<file path="src/rtl/half_fp_pkg.sv">
// Shared constants, special encodings and FSM state type for the half-precision
// product normaliser/rounder.
package half_fp_pkg;

  localparam int BIAS_DEFAULT = 15;
  localparam int EXP_W        = 5;
  localparam int MANT_W       = 10;
  localparam int PROD_W       = 22;
  localparam int IN_EXP_W     = 7;
  localparam int E_W          = 8;

  localparam logic [EXP_W+MANT_W-1:0] INF_MAG  = 15'h7C00;
  localparam logic [EXP_W+MANT_W-1:0] ZERO_MAG = 15'h0000;

  typedef enum logic [1:0] {
    IDLE,
    NORM,
    ROUND,
    DONE
  } state_t;

endpackage

</file>
<file path="src/rtl/half_round_rne.sv">
// Round-to-nearest-even and IEEE half packing of a normalised 1.x product.
// Purely combinational; frac[20] is the hidden bit.
module half_round_rne
  import half_fp_pkg::*;
(
  input  logic                    sign,
  input  logic                    zero,
  input  logic signed [E_W-1:0]   exp_in,
  input  logic [PROD_W-2:0]       frac,
  input  logic                    sticky,
  output logic [15:0]             result
);

  logic [MANT_W-1:0]    mant;
  logic                 guard;
  logic                 stick;
  logic                 inc;
  logic [MANT_W:0]      mant_sum;
  logic signed [E_W:0]  exp_r;

  always_comb begin
    mant     = frac[19:10];
    guard    = frac[9];
    stick    = (|frac[8:0]) | sticky;
    inc      = guard & (stick | mant[0]);
    mant_sum = {1'b0, mant} + {{MANT_W{1'b0}}, inc};
    // A carry out leaves mant_sum[9:0] at zero, which is exactly the bumped significand.
    exp_r    = $signed({exp_in[E_W-1], exp_in}) + $signed({{E_W{1'b0}}, mant_sum[MANT_W]});

    // Zero/subnormal wins over overflow so that 0 * huge still flushes to zero.
    if (zero || !frac[20] || exp_r < 9'sd1) begin
      result = {sign, ZERO_MAG};
    end else if (exp_r >= 9'sd31) begin
      result = {sign, INF_MAG};
    end else begin
      result = {sign, exp_r[EXP_W-1:0], mant_sum[MANT_W-1:0]};
    end
  end

endmodule

</file>
<file path="src/rtl/half_norm_round.sv">
// Normalises a raw 11x11-bit significand product one shift per cycle, then rounds
// and packs it to IEEE half; valid/ready handshake on both sides, one product in flight.
module half_norm_round
  import half_fp_pkg::*;
#(
  parameter int BIAS = BIAS_DEFAULT
) (
  input  logic                clk,
  input  logic                rst_n,
  input  logic                in_valid,
  output logic                in_ready,
  input  logic                in_sign,
  input  logic [IN_EXP_W-1:0] in_exp,
  input  logic [PROD_W-1:0]   in_frac,
  output logic                out_valid,
  input  logic                out_ready,
  output logic [15:0]         out_data
);

  state_t                state_q, state_d;
  logic                  sign_q, sign_d;
  logic [PROD_W-1:0]     frac_q, frac_d;
  logic signed [E_W-1:0] e_q, e_d;
  logic                  sticky_q, sticky_d;
  logic                  zero_q, zero_d;
  logic [15:0]           out_data_q, out_data_d;
  logic [15:0]           rounded;

  // NOTE: sequential state uses non-blocking assignments only, so every flop samples
  // pre-edge values regardless of statement order.
  always_ff @(posedge clk or negedge rst_n) begin
    if (!rst_n) begin
      state_q    <= IDLE;
      sign_q     <= 1'b0;
      frac_q     <= '0;
      e_q        <= '0;
      sticky_q   <= 1'b0;
      zero_q     <= 1'b0;
      out_data_q <= '0;
    end else begin
      state_q    <= state_d;
      sign_q     <= sign_d;
      frac_q     <= frac_d;
      e_q        <= e_d;
      sticky_q   <= sticky_d;
      zero_q     <= zero_d;
      out_data_q <= out_data_d;
    end
  end

  // NOTE: every signal gets a hold default before the case so no path infers a latch.
  always_comb begin
    state_d    = state_q;
    sign_d     = sign_q;
    frac_d     = frac_q;
    e_d        = e_q;
    sticky_d   = sticky_q;
    zero_d     = zero_q;
    out_data_d = out_data_q;

    case (state_q)
      IDLE: begin
        if (in_valid) begin
          sign_d   = in_sign;
          frac_d   = in_frac;
          e_d      = $signed({1'b0, in_exp} - E_W'(BIAS));
          sticky_d = 1'b0;
          zero_d   = 1'b0;
          state_d  = NORM;
        end
      end
      NORM: begin
        if (frac_q == '0) begin
          zero_d  = 1'b1;
          state_d = ROUND;
        end else if (frac_q[21]) begin
          frac_d   = frac_q >> 1;
          sticky_d = sticky_q | frac_q[0];
          e_d      = e_q + 8'sd1;
          state_d  = ROUND;
        end else if (!frac_q[20] && e_q > 8'sd1) begin
          frac_d = frac_q << 1;
          e_d    = e_q - 8'sd1;
        end else begin
          state_d = ROUND;
        end
      end
      ROUND: begin
        out_data_d = rounded;
        state_d    = DONE;
      end
      DONE: begin
        if (out_ready) state_d = IDLE;
      end
      default: state_d = IDLE;
    endcase
  end

  always_comb begin
    in_ready  = (state_q == IDLE);
    out_valid = (state_q == DONE);
  end

  assign out_data = out_data_q;

  // Bit 21 is always clear once NORM hands over, so only the low 21 bits are rounded.
  half_round_rne u_round (
    .sign   (sign_q),
    .zero   (zero_q),
    .exp_in (e_q),
    .frac   (frac_q[PROD_W-2:0]),
    .sticky (sticky_q),
    .result (rounded)
  );

endmodule

</file>
<file path="config.mk">
export PLATFORM = asap7
export DESIGN_NAME = half_norm_round
export DESIGN_NICKNAME = d
export VERILOG_FILES = /design/src/rtl/half_fp_pkg.sv /design/src/rtl/half_round_rne.sv /design/src/rtl/half_norm_round.sv
export SDC_FILE = /design/constraint.sdc
export NUM_CORES = 1
export LEC_CHECK = 0
export BUFFER_PORTS_ARGS = -buffer_cell BUFx3_ASAP7_75t_R
export CAP_MARGIN = 40
export CORE_MARGIN = 1
export CORE_UTILIZATION = 40
export CORNER = BC
export DETAILED_ROUTE_END_ITERATION = 10
export PLACE_DENSITY = 0.65
export SLEW_MARGIN = 10
export SYNTH_ARGS = -nofsm -noshare
export SYNTH_HDL_FRONTEND = slang
export SYNTH_SLANG_ARGS = --single-unit
</file>
<file path="constraint.sdc">
# times in ps, capacitances in fF
create_clock -name clk -period 590 [get_ports clk]
set_clock_uncertainty 15 [all_clocks]
set_input_delay 59 -clock clk [delete_from_list [all_inputs] [get_ports clk]]
set_output_delay 59 -clock clk [all_outputs]
set_load 1 [all_outputs]
</file>
After elaboration in Yosys (flattened, before gate mapping)
Cells that the tools add are included.
- register bits: 51
- bits of input ports: 34
- word-level logic and storage cells: 68
- add/sub/neg operators: 5
- order comparisons: 3
- eq/ne operators: 10
- multiplexer cells: 24
- bitwise operators: 4
- reductions and logical operators: 14
- operators by type and width (kind ; number):
    22-bit two-way mux ; 4
    22-bit one-hot mux with 2 select lines ; 1
    8-bit two-way mux ; 4
    15-bit two-way mux ; 2
    22-bit logical NOT ; 1
    8-bit one-hot mux with 2 select lines ; 1
    10-bit by 1-bit adder with 11-bit output ; 1
    2-bit two-way mux ; 5
    8-bit by 2-bit adder with 9-bit output ; 1
    9-bit by 6-bit >= comparator with 1-bit output (second input constant) ; 1
    9-bit by 2-bit < comparator with 1-bit output (second input constant) ; 1
    3-bit AND reduction ; 3
    9-bit OR reduction ; 1
    8-bit by 2-bit adder with 8-bit output (second input constant) ; 1
    8-bit by 2-bit greater-than comparator with 1-bit output (second input constant) ; 1
    2-bit != test (second input constant) ; 4
    2-bit one-hot mux with 4 select lines ; 1
    4-bit AND reduction ; 2
    7-bit by 4-bit subtractor with 8-bit output (second input constant) ; 1
    8-bit by 2-bit subtractor with 8-bit output (second input constant) ; 1
    2-bit == test (second input constant) ; 2
    1-bit two-way mux ; 4
    4-bit != test (second input constant) ; 1
    1-bit one-hot mux with 2 select lines ; 2
    11 further kinds ; 14

Logic depth before layout (Yosys ltp)
Gate-level depths: netlist of run 1.
- word-level depth: 9
- depth in mapped cells: 9
- mapped depth without buffers: 6

Hierarchy
Synthesis of run 1 repeated with hierarchy kept, for this count alone.
- cell total of the unflattened synthesis: 435
- area total of the unflattened synthesis: 55.812 sq um
- modules (own cells, without submodules) (module ; instances ; cells an instance ; area an instance (sq um) ; sequential area each (sq um)):
    half_norm_round ; 1 ; 365 ; 48.114 ; 19.333
    half_round_rne ; 1 ; 70 ; 7.698 ; 0.000

Worst setup path after synthesis of run 1
OpenSTA, ideal clock, no wires.
- path kind: register to register
- start: register frac_q[9]
- end: register out_data_q[0], in the netlist out_data[0]
- arrival time: 234.4 ps
- data required time: 560.1 ps
- setup slack: 325.7 ps
- stages on the path, launching flop included: 9
- buffers on the path: 2
- cell sequence: DFFASRHQNx1 > BUFx6f > OR5x1 > BUFx6f > OR3x2 > OR4x1 > AO21x1 > AOI21x1 > AO32x1
- longest elaborated chain between the ends: 6
- elaborated cells on any way between the ends: 8
- classes of those cells: add/sub: 2; order compare: 2; mux: 2; bitwise: 1; reduce/logical: 1
- ends and longest elaborated chain (item ; RTL line ; text):
    from (decl) ; half_norm_round.sv:22 ; logic [PROD_W-1:0] frac_q, frac_d;
    from (signal assigned) ; half_norm_round.sv:43 ; frac_q <= frac_d;
    1-bit AND * ; half_round_rne.sv:25 ; inc = guard & (stick | mant[0]);
    10-bit by 1-bit adder with 11-bit output * ; half_round_rne.sv:26 ; mant_sum = {1'b0, mant} + {{MANT_W{1'b0}}, inc};
    8-bit by 2-bit adder with 9-bit output ; half_round_rne.sv:28 ; exp_r = $signed({exp_in[E_W-1], exp_in}) + $signed({{E_W{1'b0}}, mant_sum[MANT_W]});
    9-bit by 6-bit >= comparator with 1-bit output / 9-bit by 2-bit < comparator with 1-bit output (equally long branches) ; half_round_rne.sv:33, half_round_rne.sv:31 ;
    15-bit two-way mux / 1-bit logical OR (equally long branches) ; half_round_rne.sv:33, half_round_rne.sv:31 ;
    15-bit two-way mux * ; half_round_rne.sv:31 ; if (zero || !frac[20] || exp_r < 9'sd1) begin
    to (signal assigned) ; half_norm_round.sv:47 ; out_data_q <= out_data_d;
    to (decl) ; half_norm_round.sv:26 ; logic [15:0] out_data_q, out_data_d;
Every way passes the cells marked *; elsewhere a longest branch is shown, timed or not.
A chain may end at the register's enable or synchronous reset.

Final worst setup path of run 1
- start: register state_q[0]
- end: register frac_q[6]
- longest elaborated chain between the ends: 3
- elaborated cells on any way between the ends: 8
- classes of those cells: eq/ne: 4; mux: 1; reduce/logical: 3
- ends and longest elaborated chain (item ; RTL line ; text):
    from (decl) ; half_norm_round.sv:20 ; state_t state_q, state_d;
    from (signal assigned) ; half_norm_round.sv:41 ; state_q <= state_d;
    2-bit by 1-bit == test with 1-bit output / 2-bit logical NOT (equally long branches) ; half_norm_round.sv:61 ; case (state_q)
    3-bit != test (no source line) (tied with other cells) ; -- ;
    4-bit AND reduction (no source line) ; -- ;
Several ways; a longest one is shown, not always the timed one.

==> impl_results.md, run 1 <==
- ANT nets after route: 0
- Unrepaired setup endpoints after global routing: no
- Synthesis warning total: 1
- Hold WC Path Type: in2reg
- Syn Area/Cell: 0.133 sq um
- Worst slew pin tran: 166 ps
- Leakage power: 30.7 nW
- Place WS: 231 ps
- Hold Violations, Final: 0
- Residual overflow from global routing: 0
- Post-Syn Instances: 394
- Worst EP required: 607 ps
- Critical Path Start Type: register
- Worst-skew pair later-pin latency: 45 ps
- Hold-fix buffers, CTS: 0
- Starting DRT DRC Count: 75
- Gr usage total: 6.94%
- Setup TNS: 0 ps
- Outcome: complete, no violations
- Largest net degree at the start of global routing: 52
- Starting Density: 40.6%
- Top_reg_cell synth: DFFASRHQNx1
- Register Area: 19.3 sq um
- Die width: 13.5 um
- Synth top area share: 36.8%
- Max_slew headroom: 48.0%
- Routed WL: 1020 um
- First-pass GRT wire length: 1650 um
- Worst r2r path cells: 6
- Synth async-reset ratio: 100%
- Wire per inst: 1.84 um
- # fillers: 703
- Netlist Area Pre-Place: 52.5 sq um
- Hold-critical path depth: 2
- Worst-path clk slew: 23 ps
- M2 Wirelength: 390 um
- Row count: 42
- Synth area leaders: DFFASRHQNx1, OAI21x1, OA211x2
- Synth area leader: DFFASRHQNx1
- CP Capture Type: register
- Register share of total power: 33.5%
- Tmin final: 359 ps
- Root Driver: BUFx4
- Final Wtd Congestion: 0.562
- Vias in the first global route: 3,585
- WL M3: 503 um
- Nets: 503
- WHS: 8.40 ps
- Number of synthesized register bits: 51
- Core area: 129 sq um
- Setup Crit Path Kind: reg2reg
- Register area share after synthesis: 36.8%
- Pint: 0.533 mW
- Die H: 13.5 um
- Clock network power share: 7.5%
- Max_cap viols: 0
- Max Root-Sink Buffers: 2
- Count of cell types in the netlist: 29
- Antenna Cells: 0
- WL M4: 90 um
- Final Max Slew Viols: 0
- Footprint of the multi-input gates: 28.9 sq um
- Total CTS buffers: 5
- Cts repair resizes: 0
- Setup Buffers After CTS: 0
- Worst-path fanout max: 49
- Avg Vias per Cell: 6.90
- Maximum vdd drop: 0.00291 V
- Worst path slowest cell: AO21x1
- Switch share: 43.8%
- Cell Chain, Critical Path: INVx1 -> AND2x2 -> OA211x2 -> AO21x1 -> OR3x1 -> OAI21x1
- Psw: 0.415 mW
- Worst EP arrival: 376 ps
- CTS tree: done
- H-tree level count: 2
- Final WS setup: 231 ps
- Drt pass-1 iters: 4
- Drc violations: 0
- PortBufs: 51
- CTS sink count: 51
- Tcrit/Tclk final: 60.8%
- Share of layout cells above drive strength 1: 34.7%
- DIE AREA: 181 sq um
- Ports: 52
- Area grow syn2layout: 14.5%
- # setup viols final: 0
- Cell area power density: 15,800 nW/um^2
- Comb pwr share: 58.9%
- Max Freq: 2.79 GHz
- DPL Wire Length: 733 um
- Vias: 3,825
- Top layer used by detailed routing: M5
- CP peak stage delay: 76 ps
[power by group through the flow]
stage / clock (mW) / sequential, mW / combinational, mW
6_report: 0.0715 / 0.318 / 0.559
5_1_grt: 0.0763 / 0.325 / 0.585
4_1_cts: 0.0731 / 0.318 / 0.559
3_5_place_dp: 0 / 0.322 / 0.557
3_3_place_gp: 0 / 0.320 / 0.548
2_1_floorplan: 0 / 0.259 / 0.550
[registers in the layout, indices dropped and copies added (netlist names)]
name,count
sticky_q,1
zero_q,1
e_q,8
frac_q,22
out_data,16
sign_q,1
state_q,2
[final timing paths]
kind / start / to / slack [ps]
min in group asynchronous: rst_n / out_data[11] / 13
max in group asynchronous: rst_n / frac_q[18] / 521
min: in_sign / sign_q / 8
max: state_q[0] / frac_q[6] / 231
min reg2reg: sticky_q / sticky_q / 26
max reg2reg: state_q[0] / frac_q[6] / 231
[layout by cell type, fill, tap and decap left out, drive strengths merged]
cell        n
AND2       16
AND3       14
AND4        9
AO21       20
AO22        1
AO32       12
AOI21       8
AOI211      1
BUF        58
CKINVDC     1
DFFASRHQN  51
INV        34
NAND2       7
NOR2       30
NOR3        3
OA21       13
OA211      23
OA22        7
OA31        2
OAI21      29
OAI22       3
OR2        25
OR3        29
OR4         5
OR5         3
TIEHI      51
XNOR2       7
XOR2        8
[cells in the mapped netlist, drive strengths merged, types with 8 or more instances]
cell type and number:
AND3 14, OR3 29, OR2 25, AND4 9, XOR2 8, AO32 12, AND2 16, BUF 35
AOI21 8, OA211 23, OAI21 29, NOR2 30, AO21 20, INV 32, DFFASRHQN 51, OA21 13
[final cells by class]
| cell class | count | area share [%] |
|---|---|---|
| inverters | 32 | 2.33 |
| multi-input cells | 275 | 48.2 |
| well taps | 84 | 4.08 |
| flip-flops and latches | 51 | 32.2 |
| repair buffers | 53 | 7.91 |
| tie cells | 51 | 3.71 |
| clock buffers | 5 | 0.849 |
| clock inverters | 3 | 0.801 |
[kinds of logic (layout without fill, tap and decap cells)]
logic type / Yosys count / in the layout / share of synthesized area (%)
simple gates: 141 / 141 / 24.5
buf+inv: 67 / 93 / 7.94
flops: 51 / 51 / 36.8
compound gates: 119 / 119 / 26.1
other cells: 1 / 51 / 0.0833
xor+xnor: 15 / 15 / 4.58
[routing by layer]
metal | track usage [%] | up-vias
M1 | - | 1475
M4 | 1.89 | 30
M7 | 0 | -
M2 | 15.8 | 2101
M6 | 0 | 0
M5 | 1.95 | 0
M3 | 14.1 | 219
[critical path: cells and delay by family (launching register included)]
family	cells	cell delay [ps]
flops	1	61
buf+inv	1	18
simple gates	2	102
compound gates	3	142
[stage by stage]
step,utilization [%],total power [mW],std cells,area (sq um)
final,46.5,0.948,554,60.1
after global routing,46.5,0.986,554,60.1
after CTS,46.5,0.950,554,60.1
after detailed placement,45.7,0.879,546,59.1
after global placement,45.5,0.868,544,58.8
after floorplan,-,0.809,444,54.7
Note: power is estimated with default switching activity, not from simulation.
==> run 2: changes to the inputs <==
--- a/config.mk
+++ b/config.mk
@@ -5,13 +5,14 @@
 export SDC_FILE = /design/constraint.sdc
 export NUM_CORES = 1
 export LEC_CHECK = 0
+export ABC_AREA = 1
 export BUFFER_PORTS_ARGS = -buffer_cell BUFx3_ASAP7_75t_R
 export CAP_MARGIN = 40
 export CORE_MARGIN = 1
 export CORE_UTILIZATION = 40
 export CORNER = BC
 export DETAILED_ROUTE_END_ITERATION = 10
-export PLACE_DENSITY = 0.65
+export PLACE_DENSITY = 0.67
 export SLEW_MARGIN = 10
 export SYNTH_ARGS = -nofsm -noshare
 export SYNTH_HDL_FRONTEND = slang
==> constraint.sdc (replaced) <==
# times in ps, capacitances in fF
create_clock -name clk -period 295 [get_ports clk]
set_clock_uncertainty 15 [all_clocks]
set_input_delay 29.5 -clock clk [delete_from_list [all_inputs] [get_ports clk]]
set_output_delay 29.5 -clock clk [all_outputs]
set_load 1 [all_outputs]
==> impl_results.md, run 2 <==
- Antenna Cells: 0
- Tmin final: 277 ps
- CTS sink count: 51
- Worst r2r src: e_q[1]
- Final Wtd Congestion: 0.536
- Register Area: 19.3 sq um
- Top_reg_cell synth: DFFASRHQNx1
- Outcome: complete, no violations
- Core area: 142 sq um
- Setup crit start: e_q[1]
- Internal reg-to-reg setup slack: 18 ps
- Row count: 44
- Gr usage total: 7.45%
- Comb pwr share: 67.5%
- Worst path slowest cell: DFFASRHQNx1
- Syn Area/Cell: 0.124 sq um
- Count of cell types in the netlist: 30
- Routed WL: 1150 um
- Leakage power: 34.8 nW
- Wire per inst: 1.68 um
- Hold_sp: in_frac[21]
- Max FFs per register: 22
- Critical Path Start Type: register
- # setup viols final: 0
- WL M4: 93 um
- Maximum vdd drop: 0.00707 V
- Drc violations: 0
- Die width: 14.0 um
- Area grow syn2layout: 19.8%
- Register share of total power: 25.6%
- Residual overflow from global routing: 0
- Hold WC Path Type: in2reg
- Most common cell after layout, fill and taps aside: INVx1
- Cell Chain, Critical Path: NOR2x2 -> NAND2x2 -> NOR2x2 -> NAND2x2 -> NOR2x2 -> AOI21x1 -> NOR3x1 -> AOI21x1 -> NAND2x2 -> OAI21x1
- Post-synth top cells: INVx1, AO21x1, NAND2x1
- CP peak stage delay: 64 ps
- Synthesis warning total: 1
- Setup TNS: 0 ps
- Final Max Slew Viols: 0
- DPL Wire Length: 883 um
- Hold Violations, Final: 0
- CP Capture Type: register
- Synth top area share: 33.5%
- Max Freq: 3.61 GHz
- Core Util, Final: 48.6%
- Cell area power density: 31,800 nW/um^2
- Largest net degree at the start of global routing: 49
- Avg Vias per Cell: 6.37
- Place WS: 23.4 ps
- Register area share after synthesis: 33.5%
- H-tree level count: 2
- Synth area leaders: DFFASRHQNx1, AO21x1, NAND2x1
- Final WS setup: 17.7 ps
- DIE AREA: 196 sq um
- Commonest cells after routing, fill and taps aside: INVx1, BUFx3, AO21x1
- Clock network power share: 6.9%
- Worst slew pin tran: 124 ps
- Max Root-Sink Buffers: 2
- Psw: 1.06 mW
- Number of synthesized register bits: 51
- Worst-skew pair later-pin latency: 45 ps
- Starting Density: 40.5%
- Vias in the first global route: 4,081
- Vias: 4,351
- Worst-path fanout max: 10
- Netlist Area Pre-Place: 57.7 sq um
- Nets: 628
- Biggest register: frac_q
- WL M3: 592 um
- Synth area leader: DFFASRHQNx1
- Drt pass-1 iters: 3
- Cts repair resizes: 0
- Share of layout cells above drive strength 1: 28.6%
- Unrepaired setup endpoints after global routing: no
- Footprint of the multi-input gates: 32.9 sq um
- CTS tree: done
- Max_slew headroom: 61.4%
- M2 Wirelength: 435 um
- Pint: 1.14 mW
- Worst EP required: 312 ps
- Worst EP arrival: 294 ps
- Switch share: 48.2%
- Starting DRT DRC Count: 110
- # fillers: 777
- Setup Crit Path Kind: reg2reg
- Die H: 14.0 um
- Post-Syn Instances: 466
- Total CTS buffers: 5
- Ports: 52
- Root Driver: BUFx4
- Power Total: 2.20 mW
- PortBufs: 51
- Max_cap viols: 0
- Tcrit/Tclk final: 94.0%
- Worst-path clk slew: 24 ps
- Synth async-reset ratio: 100%
- ANT nets after route: 0
- First-pass GRT wire length: 1900 um
- Most common cell in the netlist: INVx1
run 2: cell type report:
type | instances | area share [%]
clock inverters | 1 | 0.148
multi-input cells | 317 | 47.5
flip-flops and latches | 51 | 27.9
well taps | 88 | 3.71
tie cells | 51 | 3.22
clock buffers | 7 | 1.10
inverters | 70 | 4.51
repair buffers | 98 | 11.8
run 2: cell families (layout without fill, tap and decap cells):
logic type | count (synthesis) | in the layout | synth area share [%]
AOI/OAI and AO/OA | 161 | 161 | 29.8
xor gates and xnor gates | 6 | 6 | 1.67
buffers and inverters | 97 | 176 | 9.60
DFF | 51 | 51 | 33.5
other | 1 | 51 | 0.0758
and+or+nand+nor | 150 | 150 | 25.3
run 2: per-stage QoR:
stage               instances  hold WS, ps  instance area [sq um]
floorplan                 516        -2.40                   59.9
global placement          645         24.7                   66.1
detailed placement        645         24.7                   66.1
CTS                       682        0.159                   69.1
global route              683         2.81                   69.2
finish                    683         3.28                   69.2
run 2: power by group through the flow:
stage               registers (mW)  clock network (mW)  logic [mW]
global route                 0.574               0.161        1.56
finish                       0.564               0.151        1.48
detailed placement           0.572                   0        1.47
CTS                          0.564               0.154        1.49
global placement             0.571                   0        1.47
floorplan                    0.534                   0        1.34
run 2: final timing paths:
path | end | cells past startpoint
max reg2reg | out_data[1] | 10
min in group asynchronous | out_data[9] | 3
min reg2reg | sticky_q | 1
min | frac_q[21] | 4
max in group asynchronous | out_data[14] | 4
max | out_data[1] | 10
run 2: repair_timing:
action | CTS | global route
endpoints found under the hold margin | 65 | 1
setup buffers | 0 | 0
hold buffers | 29 | 1
run 2: worst max-delay path: cells and delay by family, from the launching register on:
| family | cells | cell delay (ps) |
|---|---|---|
| AO/OA/AOI/OAI | 3 | 53 |
| flip-flops | 1 | 64 |
| AND/OR/NAND/NOR | 7 | 125 |
run 2: routing by layer:
| metal | global-route usage [%] | share of wire (%) |
|---|---|---|
| M2 | 16.8 | 38 |
| M3 | 15.7 | 52 |
| M4 | 1.89 | 8.1 |
| M5 | 1.66 | 2.3 |
| M6 | 0 | 0 |
| M7 | 0 | 0 |
